The PDK used here is IHP SG13G2 with a modified .lib file: the timing, capacitance and power values were changed, while the .lef, .gds and wire RC files are unchanged. All results below are for the modified .lib, and differ from what the original PDK gives.

[src/rtl/spike_out_pkg.sv]
// Shared types for the spike output path: the address event record and its field widths.
// The event record is sized for the default configuration; the encoder extends or truncates into it.
package spike_out_pkg;

    localparam int ADDR_WIDTH         = 1;
    localparam int DEFAULT_TIME_WIDTH = 16;

    typedef struct packed {
        logic [ADDR_WIDTH-1:0]         addr;
        logic [DEFAULT_TIME_WIDTH-1:0] ts;
    } spike_event_t;

    // Address width for a column count, never narrower than one bit.
    function automatic int addrBits(input int numCols);
        return (numCols > 1) ? $clog2(numCols) : 1;
    endfunction

endpackage

[src/rtl/spike_event_fifo.sv]
// Synchronous show-ahead FIFO of spike events; dout presents the head entry whenever empty is low.
module spike_event_fifo
    import spike_out_pkg::*;
#(
    parameter int DEPTH = 4,
    localparam int PW = $clog2(DEPTH)
) (
    input  logic         clk,
    input  logic         reset,
    input  logic         push,
    input  spike_event_t din,
    output logic         full,
    input  logic         pop,
    output spike_event_t dout,
    output logic         empty,
    output logic [PW:0]  count
);

    spike_event_t r_mem [DEPTH];
    logic [PW-1:0] r_wrPtr;
    logic [PW-1:0] r_rdPtr;
    logic [PW:0]   r_count;
    logic          w_doPush;
    logic          w_doPop;

    assign full     = (r_count == (PW+1)'(DEPTH));
    assign empty    = (r_count == '0);
    assign count    = r_count;
    assign dout     = r_mem[r_rdPtr];
    assign w_doPush = push && !full;
    assign w_doPop  = pop && !empty;

    // Storage carries no reset; an empty count makes stale contents invisible.
    always_ff @(posedge clk) begin
        if (w_doPush) begin
            r_mem[r_wrPtr] <= din;
        end
    end

    always_ff @(posedge clk or negedge reset) begin
        if (!reset) begin
            r_wrPtr <= '0;
            r_rdPtr <= '0;
            r_count <= '0;
        end else begin
            if (w_doPush) begin
                r_wrPtr <= r_wrPtr + 1'b1;
            end
            if (w_doPop) begin
                r_rdPtr <= r_rdPtr + 1'b1;
            end
            case ({w_doPush, w_doPop})
                2'b10:   r_count <= r_count + 1'b1;
                2'b01:   r_count <= r_count - 1'b1;
                default: r_count <= r_count;
            endcase
        end
    end

endmodule

[src/rtl/spike_out_encoder.sv]
// Timestamps neuron column spikes, arbitrates them round-robin into an event FIFO and streams them out.
// Optional drop counter port drop_cnt is enabled by defining SPIKE_OUT_DROP_CNT_EN.
module spike_out_encoder
    import spike_out_pkg::*;
#(
    parameter int NUM_COLS   = 2,
    parameter int TIME_WIDTH = DEFAULT_TIME_WIDTH,
    parameter int FIFO_DEPTH = 4,
    localparam int AW = addrBits(NUM_COLS)
) (
    input  logic                  clk,
    input  logic                  reset,
    input  logic [NUM_COLS-1:0]   spike,
    output logic                  out_valid,
    input  logic                  out_ready,
    output logic [AW-1:0]         out_addr,
    output logic [TIME_WIDTH-1:0] out_time,
    output logic                  overflow,
    input  logic                  clear_overflow
`ifdef SPIKE_OUT_DROP_CNT_EN
    ,
    output logic [7:0]            drop_cnt
`endif
);

    logic [TIME_WIDTH-1:0] r_ts;
    logic [NUM_COLS-1:0]   r_pending;
    logic [TIME_WIDTH-1:0] r_ptime [NUM_COLS];
    logic [AW-1:0]         r_rr;
    logic                  r_overflow;
    logic [AW-1:0]         r_lastAddr;
    logic [TIME_WIDTH-1:0] r_lastTime;

    logic                  w_found;
    logic [AW-1:0]         w_grantIdx;
    logic                  w_grant;
    logic [NUM_COLS-1:0]   w_grantMask;
    logic [NUM_COLS-1:0]   w_drop;
    logic [AW-1:0]         w_rrNext;
    spike_event_t          w_pushEvt;
    spike_event_t          w_head;
    logic                  w_full;
    logic                  w_empty;
    logic [$clog2(FIFO_DEPTH):0] w_count;
    logic                  w_pop;

    // Round-robin search starting at the pointer; a grant also needs a free FIFO slot as of this cycle.
    always_comb begin
        int idx;
        idx        = 0;
        w_found    = 1'b0;
        w_grantIdx = '0;
        for (int i = 0; i < NUM_COLS; i++) begin
            idx = (int'(r_rr) + i) % NUM_COLS;
            if (!w_found && r_pending[AW'(idx)]) begin
                w_found    = 1'b1;
                w_grantIdx = AW'(idx);
            end
        end
    end

    assign w_grant  = w_found && (int'(w_count) < FIFO_DEPTH);
    assign w_rrNext = AW'((int'(w_grantIdx) + 1) % NUM_COLS);

    always_comb begin
        w_grantMask = '0;
        if (w_grant) begin
            w_grantMask[w_grantIdx] = 1'b1;
        end
    end

    assign w_drop = spike & r_pending & ~w_grantMask;

    always_comb begin
        w_pushEvt      = '0;
        w_pushEvt.addr = ADDR_WIDTH'(w_grantIdx);
        w_pushEvt.ts   = DEFAULT_TIME_WIDTH'(r_ptime[w_grantIdx]);
    end

    spike_event_fifo #(
        .DEPTH (FIFO_DEPTH)
    ) u_fifo (
        .clk   (clk),
        .reset (reset),
        .push  (w_grant && !w_full),
        .din   (w_pushEvt),
        .full  (w_full),
        .pop   (w_pop),
        .dout  (w_head),
        .empty (w_empty),
        .count (w_count)
    );

    assign w_pop     = out_valid && out_ready;
    assign out_valid = !w_empty;
    assign out_addr  = w_empty ? r_lastAddr : AW'(w_head.addr);
    assign out_time  = w_empty ? r_lastTime : TIME_WIDTH'(w_head.ts);
    assign overflow  = r_overflow;

    // A spike landing on a column that is being granted this cycle re-arms it rather than dropping.
    always_ff @(posedge clk or negedge reset) begin
        if (!reset) begin
            r_ts       <= '0;
            r_pending  <= '0;
            r_rr       <= '0;
            r_overflow <= 1'b0;
            r_lastAddr <= '0;
            r_lastTime <= '0;
            for (int c = 0; c < NUM_COLS; c++) begin
                r_ptime[c] <= '0;
            end
        end else begin
            r_ts      <= r_ts + 1'b1;
            r_pending <= spike | (r_pending & ~w_grantMask);
            if (w_grant) begin
                r_rr <= w_rrNext;
            end
            r_overflow <= (|w_drop) || (r_overflow && !clear_overflow);
            if (w_pop) begin
                r_lastAddr <= AW'(w_head.addr);
                r_lastTime <= TIME_WIDTH'(w_head.ts);
            end
            for (int c = 0; c < NUM_COLS; c++) begin
                if (spike[c] && !w_drop[c]) begin
                    r_ptime[c] <= r_ts;
                end
            end
        end
    end

`ifdef SPIKE_OUT_DROP_CNT_EN
    logic [7:0]  r_dropCnt;
    logic [15:0] w_dropSum;

    // Clearing and dropping in the same cycle leaves just this cycle's drops counted.
    assign w_dropSum = (clear_overflow ? 16'd0 : {8'd0, r_dropCnt}) + 16'($countones(w_drop));

    always_ff @(posedge clk or negedge reset) begin
        if (!reset) begin
            r_dropCnt <= '0;
        end else begin
            r_dropCnt <= (w_dropSum > 16'd255) ? 8'd255 : w_dropSum[7:0];
        end
    end

    assign drop_cnt = r_dropCnt;
`endif

endmodule
[config.mk]
export PLATFORM = ihp-sg13g2
export DESIGN_NAME = spike_out_encoder
export DESIGN_NICKNAME = d
export VERILOG_FILES = /design/src/rtl/spike_out_pkg.sv /design/src/rtl/spike_event_fifo.sv /design/src/rtl/spike_out_encoder.sv
export SDC_FILE = /design/constraint.sdc
export NUM_CORES = 1
export LEC_CHECK = 0
export BUFFER_PORTS_ARGS = -buffer_cell sg13g2_buf_2
export CAP_MARGIN = 20
export CORE_AREA = 20 20 239 242
export CTS_CLUSTER_SIZE = 4
export DETAILED_ROUTE_END_ITERATION = 7
export DIE_AREA = 0 0 259 262
export LIB_FILES = /design/modified/sg13g2_stdcell_typ_1p20V_25C.lib
export SLEW_MARGIN = 20
export SYNTH_ARGS = -nofsm -noshare
export SYNTH_HDL_FRONTEND = slang
export SYNTH_SLANG_ARGS = --single-unit
[constraint.sdc]
create_clock -name clk -period 1.3 [get_ports clk]
set_clock_uncertainty 0.15 [all_clocks]
set_input_delay 0.13 -clock clk [delete_from_list [all_inputs] [get_ports clk]]
set_output_delay 0.13 -clock clk [all_outputs]
set_load 0.01 [all_outputs]
[ihp-sg13g2_excerpts/config.mk]
# Some lines of ihp-sg13g2/config.mk
# The design's config.mk overrides what is set with ?=.
export DONT_USE_CELLS += \
sg13g2_lgcp_1 \
sg13g2_sighold \
sg13g2_slgcp_1 \
sg13g2_dfrbp_2
export MIN_ROUTING_LAYER    ?= Metal2
export MAX_ROUTING_LAYER    ?= Metal5
[ihp-sg13g2_excerpts/tech.lef]
# Some lines of ihp-sg13g2/lef/sg13g2_tech.lef
LAYER Metal2
  TYPE ROUTING ;
  DIRECTION VERTICAL ;
  PITCH 0.48 ;
  WIDTH 0.20 ;
END Metal2
LAYER Metal3
  TYPE ROUTING ;
  DIRECTION HORIZONTAL ;
  PITCH 0.42 ;
  WIDTH 0.20 ;
END Metal3
LAYER Metal4
  TYPE ROUTING ;
  DIRECTION VERTICAL ;
  PITCH 0.48 ;
  WIDTH 0.20 ;
END Metal4
LAYER Metal5
  TYPE ROUTING ;
  DIRECTION HORIZONTAL ;
  PITCH 0.42 ;
  WIDTH 0.20 ;
END Metal5
# Some lines of ihp-sg13g2/lef/sg13g2_stdcell.lef
SITE CoreSite
  CLASS CORE ;
  SIZE 0.48 BY 3.78 ;
END CoreSite
[ihp-sg13g2_excerpts/setRC.tcl]
# Some lines of ihp-sg13g2/setRC.tcl
# kohm/um and pF/um, for estimates until the routed wires are extracted.
set_layer_rc -layer Metal2 -resistance 2.53519E-03 -capacitance 1.69121E-04
set_layer_rc -layer Metal3 -resistance 1.54329E-03 -capacitance 1.82832E-04
set_layer_rc -layer Metal4 -resistance 6.31424E-04 -capacitance 1.66454E-04
set_layer_rc -layer Metal5 -resistance 6.84051E-04 -capacitance 8.57431E-05
set_wire_rc -signal -resistance 2.07259E-03 -capacitance 1.73072E-04
set_wire_rc -clock -resistance 2.48603E-03 -capacitance 1.44812E-04
[ihp-sg13g2_excerpts/modified/cells.lib]
/* modified .lib: these are not the original PDK's values */
/* An excerpt, not the whole library; the values are the modified ones that the flow read. It holds,
   for a selection of cell families, the type with the most instances after synthesis of run 1. Some
   cells of the worst setup path after synthesis of run 1 are included. Delay tables are given for
   some arcs of that path, cut to the rows and columns near its slews and loads. Where several
   tables fit an arc's edges, the slowest sets its delay; tables that set no delay on this path are
   left out. Further tables are examples, with their first few index points only. Other cells,
   attributes and tables are omitted. */
/* /design/modified/sg13g2_stdcell_typ_1p20V_25C.lib (modified) */
library (sg13g2_stdcell_typ_1p20V_25C) {
  delay_model : table_lookup;
  capacitive_load_unit (1,pf);
  leakage_power_unit : "1pW";
  time_unit : "1ns";
  voltage_unit : "1V";
  nom_voltage : 1.2;
  power_lut_template (POWER_7x7ds1) {
    variable_1 : input_transition_time;
    variable_2 : total_output_net_capacitance;
  }
  lu_table_template (TIMING_DELAY_7x7ds1) {
    variable_1 : input_net_transition;
    variable_2 : total_output_net_capacitance;
  }
  power_lut_template (passive_POWER_7x1ds1) {
    variable_1 : input_transition_time;
  }
  cell (sg13g2_a21oi_1) {
    area : 9.072;
    cell_leakage_power : 211.782;
    pin (Y) {
      direction : "output";
      function : "!((A1*A2)+B1)";
      timing () {
        related_pin : "A1";
        timing_sense : negative_unate;
        timing_type : combinational;
        cell_rise (TIMING_DELAY_7x7ds1) {
          index_1 ("0.0186, 0.0966, 0.174");
          index_2 ("0.001, 0.0234, 0.039");
          values ( \
            "0.0478484, 0.182277, 0.274111", \
            "0.0741008, 0.215385, 0.307651", \
            "0.0884713, 0.243221, 0.336661" \
          );
        }
      }
      internal_power () {
        related_pin : "B1";
        rise_power (POWER_7x7ds1) {
          index_1 ("0.0186, 0.0966");
          index_2 ("0.001, 0.0234");
          values ( \
            "0.00233707, 0.00280336", \
            "0.00227512, 0.00254401" \
          );
        }
      }
    }
    pin (A1) {
      direction : "input";
      capacitance : 0.00322489;
    }
    pin (A2) {
      direction : "input";
      capacitance : 0.00326295;
    }
    pin (B1) {
      direction : "input";
      capacitance : 0.00307977;
    }
  }
  cell (sg13g2_and2_1) {
    area : 9.072;
    cell_leakage_power : 344.025;
    pin (X) {
      direction : "output";
      function : "(A*B)";
      timing () {
        related_pin : "A";
        timing_sense : positive_unate;
        timing_type : combinational;
        cell_rise (TIMING_DELAY_7x7ds1) {
          index_1 ("0.0186, 0.0966");
          index_2 ("0.001, 0.0234");
          values ( \
            "0.0444193, 0.0905049", \
            "0.0659864, 0.112724" \
          );
        }
      }
    }
    pin (A) {
      direction : "input";
      capacitance : 0.00203405;
    }
    pin (B) {
      direction : "input";
      capacitance : 0.0020289;
    }
  }
  cell (sg13g2_buf_2) {
    area : 9.072;
    cell_leakage_power : 266.871;
    pin (X) {
      direction : "output";
      function : "A";
      timing () {
        related_pin : "A";
        timing_sense : positive_unate;
        timing_type : combinational;
        cell_rise (TIMING_DELAY_7x7ds1) {
          index_1 ("0.0186, 0.0966, 0.174");
          index_2 ("0.0468, 0.078, 0.1296");
          values ( \
            "0.146394, 0.197162, 0.280625", \
            "0.191079, 0.24179, 0.325196", \
            "0.220898, 0.271687, 0.355195" \
          );
        }
      }
    }
    pin (A) {
      direction : "input";
      capacitance : 0.00280261;
    }
  }
  cell (sg13g2_buf_8) {
    area : 23.5872;
    pin (X) {
      direction : "output";
      function : "A";
      timing () {
        related_pin : "A";
        timing_sense : positive_unate;
        timing_type : combinational;
        cell_rise (TIMING_DELAY_7x7ds1) {
          index_1 ("0.0186, 0.0966, 0.174");
          index_2 ("0.001, 0.1872");
          values ( \
            "0.0648097, 0.149305", \
            "0.108667, 0.194526", \
            "0.1372, 0.225337" \
          );
        }
      }
    }
    pin (A) {
      direction : "input";
      capacitance : 0.00916538;
    }
  }
  cell (sg13g2_dfrbpq_1) {
    area : 48.9888;
    cell_leakage_power : 775.984;
    pin (Q) {
      direction : "output";
      function : "IQ";
      timing () {
        related_pin : "CLK";
        timing_sense : non_unate;
        timing_type : rising_edge;
        cell_rise (TIMING_DELAY_7x7ds1) {
          index_1 ("0.0186, 0.0966, 0.174");
          index_2 ("0.001, 0.0234");
          values ( \
            "0.117234, 0.166167", \
            "0.145412, 0.194776", \
            "0.164664, 0.213938" \
          );
        }
      }
    }
    pin (CLK) {
      direction : "input";
      capacitance : 0.00340671;
      internal_power () {
        rise_power (passive_POWER_7x1ds1) {
          index_1 ("0.0186, 0.0966, 0.174");
          values ( \
            "0.0112677, 0.0108737, 0.0109006" \
          );
        }
      }
    }
    pin (D) {
      direction : "input";
      capacitance : 0.00174613;
    }
    pin (RESET_B) {
      direction : "input";
      capacitance : 0.00625659;
    }
    ff (IQ,IQN) {
      clear : "RESET_B'";
      clocked_on : "CLK";
      next_state : "D";
    }
  }
  cell (sg13g2_inv_1) {
    area : 5.4432;
    cell_leakage_power : 116.556;
    pin (Y) {
      direction : "output";
      function : "!(A)";
      timing () {
        related_pin : "A";
        timing_sense : negative_unate;
        timing_type : combinational;
        cell_rise (TIMING_DELAY_7x7ds1) {
          index_1 ("0.0186, 0.0966");
          index_2 ("0.001, 0.0234, 0.039");
          values ( \
            "0.0158348, 0.0653706, 0.0986655", \
            "0.0306717, 0.0980818, 0.132703" \
          );
        }
      }
    }
    pin (A) {
      direction : "input";
      capacitance : 0.00260938;
    }
  }
  cell (sg13g2_mux2_1) {
    area : 18.144;
    cell_leakage_power : 544.409;
    pin (X) {
      direction : "output";
      function : "(!S*A0)+(S*A1)";
      timing () {
        related_pin : "A0";
        timing_sense : positive_unate;
        timing_type : combinational;
        cell_fall (TIMING_DELAY_7x7ds1) {
          index_1 ("0.0186, 0.0966, 0.174");
          index_2 ("0.001, 0.0234");
          values ( \
            "0.0767765, 0.135577", \
            "0.101739, 0.1614", \
            "0.12065, 0.182103" \
          );
        }
      }
      internal_power () {
        related_pin : "S";
        rise_power (POWER_7x7ds1) {
          index_1 ("0.0186, 0.0966, 0.174");
          index_2 ("0.001, 0.0234, 0.039");
          values ( \
            "0.00907677, 0.00945737, 0.00948487", \
            "0.00898543, 0.00934673, 0.00940513", \
            "0.00895423, 0.00924473, 0.00930633" \
          );
        }
      }
    }
    pin (A0) {
      direction : "input";
      capacitance : 0.00239127;
    }
    pin (A1) {
      direction : "input";
      capacitance : 0.00248076;
    }
    pin (S) {
      direction : "input";
      capacitance : 0.00434327;
    }
  }
  cell (sg13g2_mux4_1) {
    area : 38.1024;
    pin (X) {
      direction : "output";
      function : "(A0*(!S0*!S1))+(A1*(S0*!S1))+(A2*(!S0*S1))+(A3*(S0*S1))";
      timing () {
        related_pin : "S0";
        timing_sense : negative_unate;
        timing_type : combinational;
        when : "(A2 * !A3 * S1)";
        cell_fall (TIMING_DELAY_7x7ds1) {
          index_1 ("0.174, 0.3294");
          index_2 ("0.001, 0.0234");
          values ( \
            "0.205151, 0.268916", \
            "0.23451, 0.298124" \
          );
        }
      }
    }
    pin (A0) {
      direction : "input";
      capacitance : 0.00239286;
    }
    pin (A1) {
      direction : "input";
      capacitance : 0.00237338;
    }
    pin (A2) {
      direction : "input";
      capacitance : 0.0023917;
    }
    pin (A3) {
      direction : "input";
      capacitance : 0.00244482;
    }
    pin (S0) {
      direction : "input";
      capacitance : 0.00709395;
    }
    pin (S1) {
      direction : "input";
      capacitance : 0.00431552;
    }
  }
  cell (sg13g2_nand2_1) {
    area : 7.2576;
    cell_leakage_power : 162.491;
    pin (Y) {
      direction : "output";
      function : "!(A*B)";
      timing () {
        related_pin : "A";
        timing_sense : negative_unate;
        timing_type : combinational;
        cell_rise (TIMING_DELAY_7x7ds1) {
          index_1 ("0.0186, 0.0966, 0.174");
          index_2 ("0.001, 0.0234");
          values ( \
            "0.0149939, 0.0573278", \
            "0.0288457, 0.0854786", \
            "0.0357583, 0.107783" \
          );
        }
      }
    }
    pin (A) {
      direction : "input";
      capacitance : 0.00352083;
    }
    pin (B) {
      direction : "input";
      capacitance : 0.00363331;
    }
  }
  cell (sg13g2_nor2_1) {
    area : 7.2576;
    cell_leakage_power : 108.63;
    pin (Y) {
      direction : "output";
      function : "!(A+B)";
      timing () {
        related_pin : "A";
        timing_sense : negative_unate;
        timing_type : combinational;
        cell_rise (TIMING_DELAY_7x7ds1) {
          index_1 ("0.0186, 0.0966, 0.174");
          index_2 ("0.001, 0.0234");
          values ( \
            "0.030622, 0.126229", \
            "0.0478957, 0.148949", \
            "0.0572816, 0.168773" \
          );
        }
      }
    }
    pin (A) {
      direction : "input";
      capacitance : 0.00343597;
    }
    pin (B) {
      direction : "input";
      capacitance : 0.00329854;
    }
  }
  cell (sg13g2_o21ai_1) {
    area : 9.072;
    cell_leakage_power : 160.833;
    pin (Y) {
      direction : "output";
      function : "!((A1+A2)*B1)";
      timing () {
        related_pin : "A1";
        timing_sense : negative_unate;
        timing_type : combinational;
        cell_rise (TIMING_DELAY_7x7ds1) {
          index_1 ("0.0186, 0.0966, 0.174");
          index_2 ("0.001, 0.0234, 0.039");
          values ( \
            "0.0608258, 0.203501, 0.301195", \
            "0.086767, 0.232989, 0.330942", \
            "0.103634, 0.258226, 0.356537" \
          );
        }
      }
    }
    pin (A1) {
      direction : "input";
      capacitance : 0.00300068;
    }
    pin (A2) {
      direction : "input";
      capacitance : 0.00297313;
    }
    pin (B1) {
      direction : "input";
      capacitance : 0.00285657;
    }
  }
  cell (sg13g2_tiehi) {
    area : 7.2576;
    cell_leakage_power : 77.8086;
    pin (L_HI) {
      direction : "output";
      function : "1";
    }
  }
  cell (sg13g2_xnor2_1) {
    area : 14.5152;
    cell_leakage_power : 327.209;
    pin (Y) {
      direction : "output";
      function : "!(A^B)";
      timing () {
        related_pin : "A";
        timing_sense : non_unate;
        timing_type : combinational;
        cell_rise (TIMING_DELAY_7x7ds1) {
          index_1 ("0.0186, 0.0966, 0.174");
          index_2 ("0.001, 0.0234");
          values ( \
            "0.0467806, 0.160317", \
            "0.0704665, 0.187981", \
            "0.0851806, 0.211876" \
          );
        }
      }
    }
    pin (A) {
      direction : "input";
      capacitance : 0.00460987;
    }
    pin (B) {
      direction : "input";
      capacitance : 0.00417241;
    }
  }
}
# results with the modified .lib
# Word-level counts from Yosys, hierarchy flattened

Memory sizes are Yosys's and may differ from the RTL's.
Index checks and enable logic that the tools add are counted.

Register bits: 76
Memory bits (writable): 68
Input bits: 6
Output and inout bits: 19
Memories kept: 1

Memories:

| memory       | depth | width | read ports | clocked after Yosys merged registers in | write ports | line                   | text |
|---|---|---|---|---|---|---|---|
| u_fifo.r_mem | 4     | 17    | 1          | 0                                       | 1           | spike_event_fifo.sv:19 | `spike_event_t r_mem [DEPTH];` |

$add $sub $neg: 7
Order comparisons: 6
Equality and inequality tests: 3
Multiplexer cells: 19
Bitwise operators: 6
Reduce and logical (&&, ||, !) cells: 20

Operators by type and width:

| kind                  | number |
|---|---|
| $mux 16               | 4 |
| $add 16x1->16 const B | 1 |
| $mux 1                | 12 |
| $logic_and 1x1->1     | 10 |
| $and 2x2->2           | 3 |
| $logic_not 1->1       | 6 |
| $lt 1x3->1 const B    | 2 |
| $pmux 3 s2            | 1 |
| $add 2x1->2 const B   | 2 |
| $add 3x1->3 const B   | 1 |
| $eq 3x3->1 const B    | 1 |
| $logic_not 3->1       | 1 |
| $lt 3x3->1 const B    | 1 |
| $sub 3x1->3 const B   | 1 |
| $add 1x1->1 const B   | 2 |
| $eq 2x1->1 const B    | 1 |
| $eq 2x2->1 const B    | 1 |
| $ge 2x2->1 const B    | 1 |
| $lt 1x2->1 const B    | 1 |
| $mux 2                | 1 |
| $not 1->2             | 1 |
| $not 2->2             | 1 |
| $or 2x2->2            | 1 |
| $reduce_bool 2->1     | 1 |
| other kinds (4)       | 4 |

# Longest topological paths before layout

Gate-level depths: netlist of run 1.

Depth in word-level cells: 16
Depth in mapped cells: 8
Mapped depth without buffers: 4

# Hierarchy

A second synthesis of run 1 with hierarchy kept.

Cell total of the unflattened synthesis: 434
Area total of the unflattened synthesis: 11,962.3 um^2

Modules (own cells, without submodules):

| module            | times used | cells an instance | area an instance (um^2) | seq. area each (um^2) |
|---|---|---|---|---|
| spike_event_fifo  | 1          | 216               | 6,377.6                 | 3,674.2 |
| spike_out_encoder | 1          | 218               | 5,584.7                 | 3,380.2 |

# Least setup slack after synthesis of run 1

OpenSTA, ideal clock, no wires.

Path type: register to output
Start: register u_fifo.r_rdPtr[0]
End: output port out_time[10]
Arrival time: 0.782 ns
Required time: 1.020 ns
Slack: 0.238 ns
Stages on the path, launching flop included: 5
Path buffers: 2
Cell sequence: dfrbpq_1 > buf_8 > buf_2 > mux4_1 > mux2_1

Longest elaborated chain between the ends: 2

Ends and longest elaborated chain:

| what                     | line                    | text |
|---|---|---|
| start: declaration       | spike_event_fifo.sv:21  | `logic [PW-1:0] r_rdPtr;` |
| start signal: assignment | spike_event_fifo.sv:50  | `r_rdPtr <= r_rdPtr + 1'b1;` |
| $mem_v2 4x17             | -                       |  |
| $mux 16                  | spike_out_encoder.sv:97 | `assign out_time = w_empty ? r_lastTime : TIME_WIDTH'(w_head.ts);` |
| end: declaration         | spike_out_encoder.sv:17 | `output logic [TIME_WIDTH-1:0] out_time,` |

No other way between the ends.

# Worst setup path in the final report of run 1

Start: register u_fifo.r_rdPtr[0]
End: output port out_time[4]

Same word-level chain as after synthesis.

# The excerpt's cells in the synthesized netlist of run 1

Cells by type:

| library cell     | number | area of all instances (um^2) |
|---|---|---|
| dfrbpq_1         | 144    | 7,054.4 |
| mux2_1           | 63     | 1,143.1 |
| a21oi_1          | 58     | 526.2 |
| nor2_1           | 50     | 362.9 |
| nand2_1          | 26     | 188.7 |
| o21ai_1          | 25     | 226.8 |
| and2_1           | 18     | 163.3 |
| mux4_1           | 17     | 647.7 |
| xnor2_1          | 17     | 246.8 |
| buf_2            | 14     | 127.0 |
| buf_8            | 7      | 165.1 |
| inv_1            | 7      | 38.1 |
| tiehi            | 1      | 7.3 |
| other types (21) | 63     | 956.1 |
| total            | 510    | 11,853.4 |

# Slew, load and delay along the worst setup path after synthesis of run 1

OpenSTA, ideal clock, no wires.

Path type: register to output
Clock arrival at the launching flip-flop: 0.0000 ns

Arc by arc:

| library cell | arc      | transitions  | input slew (ns) | fanout | output load (pF) | arc delay (ns) | output arrival (ns) |
|---|---|---|---|---|---|---|---|
| dfrbpq_1     | CLK -> Q | rise -> rise | 0.0000          | 1      | 0.0093           | 0.1286         | 0.1286 |
| buf_8        | A -> X   | rise -> rise | 0.0368          | 10     | 0.0789           | 0.1106         | 0.2392 |
| buf_2        | A -> X   | rise -> rise | 0.0611          | 10     | 0.0761           | 0.2183         | 0.4575 |
| mux4_1       | S0 -> X  | rise -> fall | 0.1894          | 2      | 0.0047           | 0.2186         | 0.6762 |
| mux2_1       | A0 -> X  | fall -> fall | 0.0362          | 1      | 0.0100           | 0.1061         | 0.7823 |

Arrival time: 0.7823 ns
Required time: 1.0200 ns
Slack: 0.2377 ns

# results with the modified .lib
==> flow_summary.yaml, run 1 <==
run_status:
  outcome: "finished, violations left"
  violations: "max-fanout violations, negative setup slack"
global_routing:
  grt_pass1_vias: 4382
  metal3_usage: 0.0574
  grt_pass1_wl_um: 28400
  grt_max_degree: 17
  grt-ovfl-total: 0
  grt_usage: 0.0362
  grt_use_metal2: 0.0902
  gr-max-usage-layer: "Metal2"
  metal4_usage: 0
  antenna_found_initial: 0
critical_path:
  worstPathCellList: "buf_16 -> mux4_1 -> mux2_1 -> buf_2"
  critical-path-max-stage-delay_ns: 0.20
  path_max_fanout: 8
  worst-path-buf-inv: 2
  r2r_cells: 6
  worstSetupStartpointType: "flip-flop"
  worstSetupEndpointType: "output port"
  r2r_slack_ns: 0.11
  critPathTopFamily: "multiplexers"
  timing.rr.end: "r_ptime[10]"
  regToRegStartpoint: "u_fifo.count[2]"
  crit_required_ns: 1.02
  cpMaxStageDelayCell: "dfrbpq_2"
  criticalPathCategory: "reg2out"
  cp_data_arrival_time_ns: 1.15
sta:
  finalSetupTns_ns: -1.99
  period_share: 1.10
  drv_fanout: 1
  setup_viol: 17
  worstMarginPinSlew_ns: 0.284
  setup_ws_ns: -0.125
  slew_viol_final: 0
  min_period_ns: 1.43
  max_freq_ghz: 0.702
  max_slew_margin: 0.887
  hold_viol: 0
  rsz0062_at_grt: "yes"
die:
  row_count: 58
  initial_utilization: 0.248
  tap_cells: 0
  die_x_um: 259
  core_um2: 47900
  die_h_um: 262
  ios: 25
  floorplan.die_area_um2: 67900
logic_synthesis:
  synthDominantCellAreaShare: 0.595
  synth_area_um2: 11900
  netlist_top_cells_area: "dfrbpq_1, mux2_1, mux4_1"
  syn-mean-instance-area_um2: 23.2
  yosysWarnings: 1
  synth_top_cell_by_area: "dfrbpq_1"
  ys_seq_area_frac: 0.595
  synthCells: 510
  synth_cell_types: 34
  synth-seq-cells: 144
finish:
  drive_above_1_share: 0.211
  antenna_cells: 0
  fin_nets: 698
  area_growth_pct: 24.3
  instances_no_fill: 706
clock_network:
  clkTransAtPathRegs_ns: 0.03
  cts-htree-levels: 5
  cts_tree: "done"
  cts_buffer_depth: 3
  cts_buffers: 49
  clock-root-buffer: "buf_8"
  clkLatencyLatePin_ns: 0.45
  cts_sinks: 144
pwr:
  powerDensity_nw_per_um2: 1220
  ir_worst_vdd_v: 0.00732
  p_leak_nw: 2990
min_path:
  holdPathStages: 2
  holdCritStartpoint: "u_fifo.r_mem[2][14]"
  hp-class: "reg2reg"
  min_to: "u_fifo.r_mem[2][14]"
drt:
  first_pass_iters: 4
  num_vias: 4009
  drc: 0
  drt_iter0_markers: 151
  routedWlPerCell_um: 25.1
  wl_um: 17700
  drtAntennaViolNets: 0
  viasPerCell: 5.68
run:
  cap_violations: 0
placement:
  place_hpwl_um: 12900
  dp_cells: 621
  portBuffers: 24
  place_congestion: 0.453
==> per-layer routing <==
metal | wire (µm) | share of wire
Metal2 | 10100 | 0.57
Metal5 | 0 | 0
Metal3 | 7530 | 0.43
Metal4 | 47 | 0.0027
==> sequential cells by signal, summed over array words and instances (netlist names), 2 cells and up <==
name	cells
u_fifo.r_mem	68
r_ptime	32
r_lastTime	16
r_ts	16
u_fifo.count	3
r_pending	2
u_fifo.r_rdPtr	2
u_fifo.r_wrPtr	2
==> metrics by stage <==
step           cell area, µm²  setup slack (ns)  hold slack [ns]  power [mW]  utilization
2_1_floorplan           12300             0.238           0.0459        11.8            -
3_3_place_gp            12600            0.0980           0.0526        12.7        0.263
3_5_place_dp            12600            0.0828           0.0576        12.8        0.263
4_1_cts                 14500            -0.216           0.0641        18.0        0.304
5_1_grt                 14700            -0.212           0.0739        18.9        0.308
6_report                14700            -0.125           0.0644        18.0        0.308
==> report_power, final <==
| group | total [mW] | internal (mW) | switching (mW) |
|---|---|---|---|
| Sequential | 8.74 | 8.18 | 0.557 |
| Combinational | 4.26 | 2.36 | 1.89 |
| Clock | 5.03 | 3.28 | 1.75 |
==> synth_stat cells, drive strengths merged <==
library cell  number
xor2               5
and3               2
mux4              17
nand3b             2
tiehi              1
inv                8
and4               4
buf               36
nand3              5
xnor2             17
nor2b              2
o21ai             25
a22oi              2
nand2             28
a21oi             65
dfrbpq           144
nor2              52
mux2              69
and2              19
nor3               3
nand4              2
nand2b             2
==> layout make-up <==
class                           count  area, µm²
Fill cell                        3052      33100
Sequential cell                   144       7060
Multi-Input combinational cell    321       4140
Clock buffer                       65       1740
Timing Repair Buffer              100       1250
Tie cell                           68        494
Inverter                            8       56.2
==> how the worst max path moves through the flow <==
stage,cells past startpoint,start,endpoint
final,4,u_fifo.r_rdPtr[0],out_time[4]
after global routing,4,u_fifo.r_rdPtr[0],out_time[1]
after CTS,4,u_fifo.count[0],out_time[9]
after detailed placement,4,u_fifo.count[2],out_time[9]
after global placement,4,u_fifo.count[2],out_time[9]
after floorplan,4,u_fifo.r_rdPtr[0],out_time[10]
==> cell usage in the layout (no fill, tap or decap) <==
master / n
buf_1: 37
a22oi_1: 2
nand2b_2: 1
xor2_1: 5
nor3_2: 2
a21oi_2: 7
mux2_1: 63
nor3_1: 1
nand4_1: 2
buf_4: 25
and2_1: 18
dfrbpq_2: 4
buf_2: 31
nand3_1: 5
inv_8: 1
nor2_1: 50
o21ai_1: 25
buf_16: 19
a21oi_1: 58
and3_1: 2
nor2b_1: 2
inv_1: 7
nand2b_1: 1
and4_1: 4
tiehi: 68
dlygate4sd3_1: 5
mux2_2: 6
xnor2_1: 17
nand2_2: 2
mux4_1: 17
buf_8: 48
dfrbpq_1: 140
nor2_2: 2
and2_2: 1
nand3b_1: 2
nand2_1: 26
==> cell families after synthesis <==
kind of cell	Yosys count	share of synthesized area
AOI/OAI and AO/OA	92	0.0739
xor gates and xnor gates	22	0.0269
buffers and inverters	44	0.0554
DFF	144	0.595
muxes	86	0.161
other	1	0.000612
and+or+nand+nor	121	0.0868
==> worst min-delay path, cell delays in order (launching register included) <==
cell	delay [ns]
dfrbpq_1	0.13
nand2_1	0.02
o21ai_1	0.03
==> what timing repair did <==
item / CTS / global route
pin swaps: 1 / 3
gates cloned: 0 / 0
hold buffers: 5 / 0
endpoints found under the setup margin: 18 / 41
setup buffers: 6 / 9
resized for setup: 13 / 8
endpoints found under the hold margin: 66 / 0
No activity file was read; power rests on OpenSTA's default activity.
==> inputs of run 2 (changes only) <==
Clock period 1.3 ns to 1.15 ns, I/O delays scaled along.
# results with the modified .lib
==> flow_summary.yaml, run 2 (synthesis results as in run 1) <==
run_status:
  outcome: "finished, violations left"
  violations: "max-fanout violations, negative setup slack"
finish:
  largest_register: "u_fifo.r_mem"
  largestRegisters: "u_fifo.r_mem x68, r_ptime x32"
  final_common_cell: "dfrbpq_1"
  area_growth_pct: 25.9
  instances_no_fill: 724
  antenna_cells: 0
  fin_nets: 716
  largest_reg_flops: 68
  mostFrequentLayoutCells: "dfrbpq_1, tiehi, mux2_1"
  final_cell_area_um2: 14900
  drive_above_1_share: 0.220
  fill_cells: 3004
critical_path:
  crit_required_ns: 0.88
  worstSetupEndpointType: "output port"
  worst-path-buf-inv: 2
  cpMaxStageDelayCell: "mux4_1"
  critical-path-max-stage-delay_ns: 0.22
  criticalPathCategory: "reg2out"
  path_max_fanout: 8
  cp_data_arrival_time_ns: 1.16
  critPathTopFamily: "multiplexers"
  worstSetupStartpointType: "flip-flop"
  worstPathCellList: "buf_8 -> mux4_1 -> mux2_1 -> buf_2"
drt:
  wl_metal2_um: 10000
  routedWlPerCell_um: 24.6
  dr_wl_metal3_um: 7680
  drt_iter0_markers: 133
  wl_um: 17800
  first_pass_iters: 4
  num_vias: 4118
  drc: 0
  drtAntennaViolNets: 0
  wl_metal4_um: 94
  viasPerCell: 5.69
clock_network:
  cts_sinks: 144
  cts-htree-levels: 5
  cts_buffers: 49
  cts_buffer_depth: 3
  clock-root-buffer: "buf_8"
  clkLatencyLatePin_ns: 0.45
  cts_tree: "done"
  clkTransAtPathRegs_ns: 0.03
sta:
  finalSetupTns_ns: -4.24
  min_period_ns: 1.43
  setup_viol: 18
  max_slew_margin: 0.868
  max_freq_ghz: 0.702
  setup_ws_ns: -0.275
  drv_fanout: 1
  period_share: 1.24
  hold_viol: 0
  worstMarginPinSlew_ns: 0.330
  slew_viol_final: 0
  rsz0062_at_grt: "yes"
placement:
  place_ws_ns: -0.446
  place_area_um2: 12700
  portBuffers: 24
  place_congestion: 0.453
  place_hpwl_um: 12700
  dp_cells: 634
pwr:
  power_frac_comb: 0.240
  p_leak_nw: 2990
  swShare: 0.234
  p_int_mw: 15.7
  clock_power_share: 0.278
  powerDensity_nw_per_um2: 1370
  switchingPower_mw: 4.78
  power_frac_seq: 0.481
  ir_worst_vdd_v: 0.0134
run:
  cap_violations: 0
die:
  initial_utilization: 0.248
  die_h_um: 262
  die_x_um: 259
  core_um2: 47900
  row_count: 58
  floorplan.die_area_um2: 67900
  tap_cells: 0
  ios: 25
min_path:
  hp-class: "reg2reg"
global_routing:
  grt_max_degree: 17
  grt-ovfl-total: 0
  grt_usage: 0.0359
  grt_pass1_wl_um: 27900
  grt_pass1_vias: 4353
  antenna_found_initial: 0
run 2: what timing repair did:
| action | in CTS | in global routing |
|---|---|---|
| hold buffers | 5 | 0 |
| gates resized for setup | 11 | 13 |
| hold endpoints to repair | 64 | 0 |
| endpoints found under the setup margin | 34 | 79 |
| gates cloned | 0 | 0 |
| pin swaps | 1 | 5 |
| setup buffers | 5 | 15 |
run 2: per-stage QoR:
| stage | hold slack [ns] | power (mW) | util |
|---|---|---|---|
| floorplan | 0.0317 | 13.3 | - |
| global placement | 0.0523 | 14.5 | 0.265 |
| detailed placement | 0.0552 | 14.5 | 0.266 |
| CTS | 0.0630 | 20.4 | 0.307 |
| global route | 0.0715 | 21.4 | 0.312 |
| finish | 0.0605 | 20.4 | 0.312 |
run 2: layout make-up:
cell class	count	area (µm²)	area share
clock buffers	65	1740	0.116
inverters	8	56.2	0.00377
multi-input cells	321	4140	0.277
flip-flops and latches	144	7060	0.473
tie cells	68	494	0.0331
repair buffers	118	1440	0.0968
run 2: worst register-to-register path: cells and delay by family (launching register included):
family          cells  stage delay [ns]
buf+inv             2             0.23
compound gates      1             0.13
mux                 1             0.13
simple gates        2             0.23
flops               1             0.15
run 2: power by group through the flow:
stage / sequential (mW) / clock (mW) / combinational [mW]
after detailed placement: 9.90 / 0 / 4.63
after CTS: 9.86 / 5.75 / 4.82
after global routing: 9.97 / 6.01 / 5.40
after global placement: 9.88 / 0 / 4.58
after floorplan: 9.66 / 0 / 3.64
final: 9.84 / 5.69 / 4.91
run 2: metal layers:
metal | vias up | share of wire | GRT usage
Metal1 | 2263 | - | -
Metal2 | 1838 | 0.56 | 0.0869
Metal3 | 17 | 0.43 | 0.0590
Metal4 | 0 | 0.0053 | 0
Metal5 | - | 0 | 0
run 2: worst paths after layout:
check | startpoint | endpoint | slack (ns) | depth (start not counted)
worst max register to register | u_fifo.count[2] | r_ptime[7] | 0.05 | 6
worst min-delay path | u_fifo.r_mem[2][7] | u_fifo.r_mem[2][7] | 0.06 | 2
min in group asynchronous | reset | r_ptime[2] | 0.22 | 2
worst min register to register | u_fifo.r_mem[2][7] | u_fifo.r_mem[2][7] | 0.06 | 2
worst max-delay path | u_fifo.r_rdPtr[0] | out_time[6] | -0.28 | 4
max in group asynchronous | reset | r_ptime[4] | 0.13 | 5
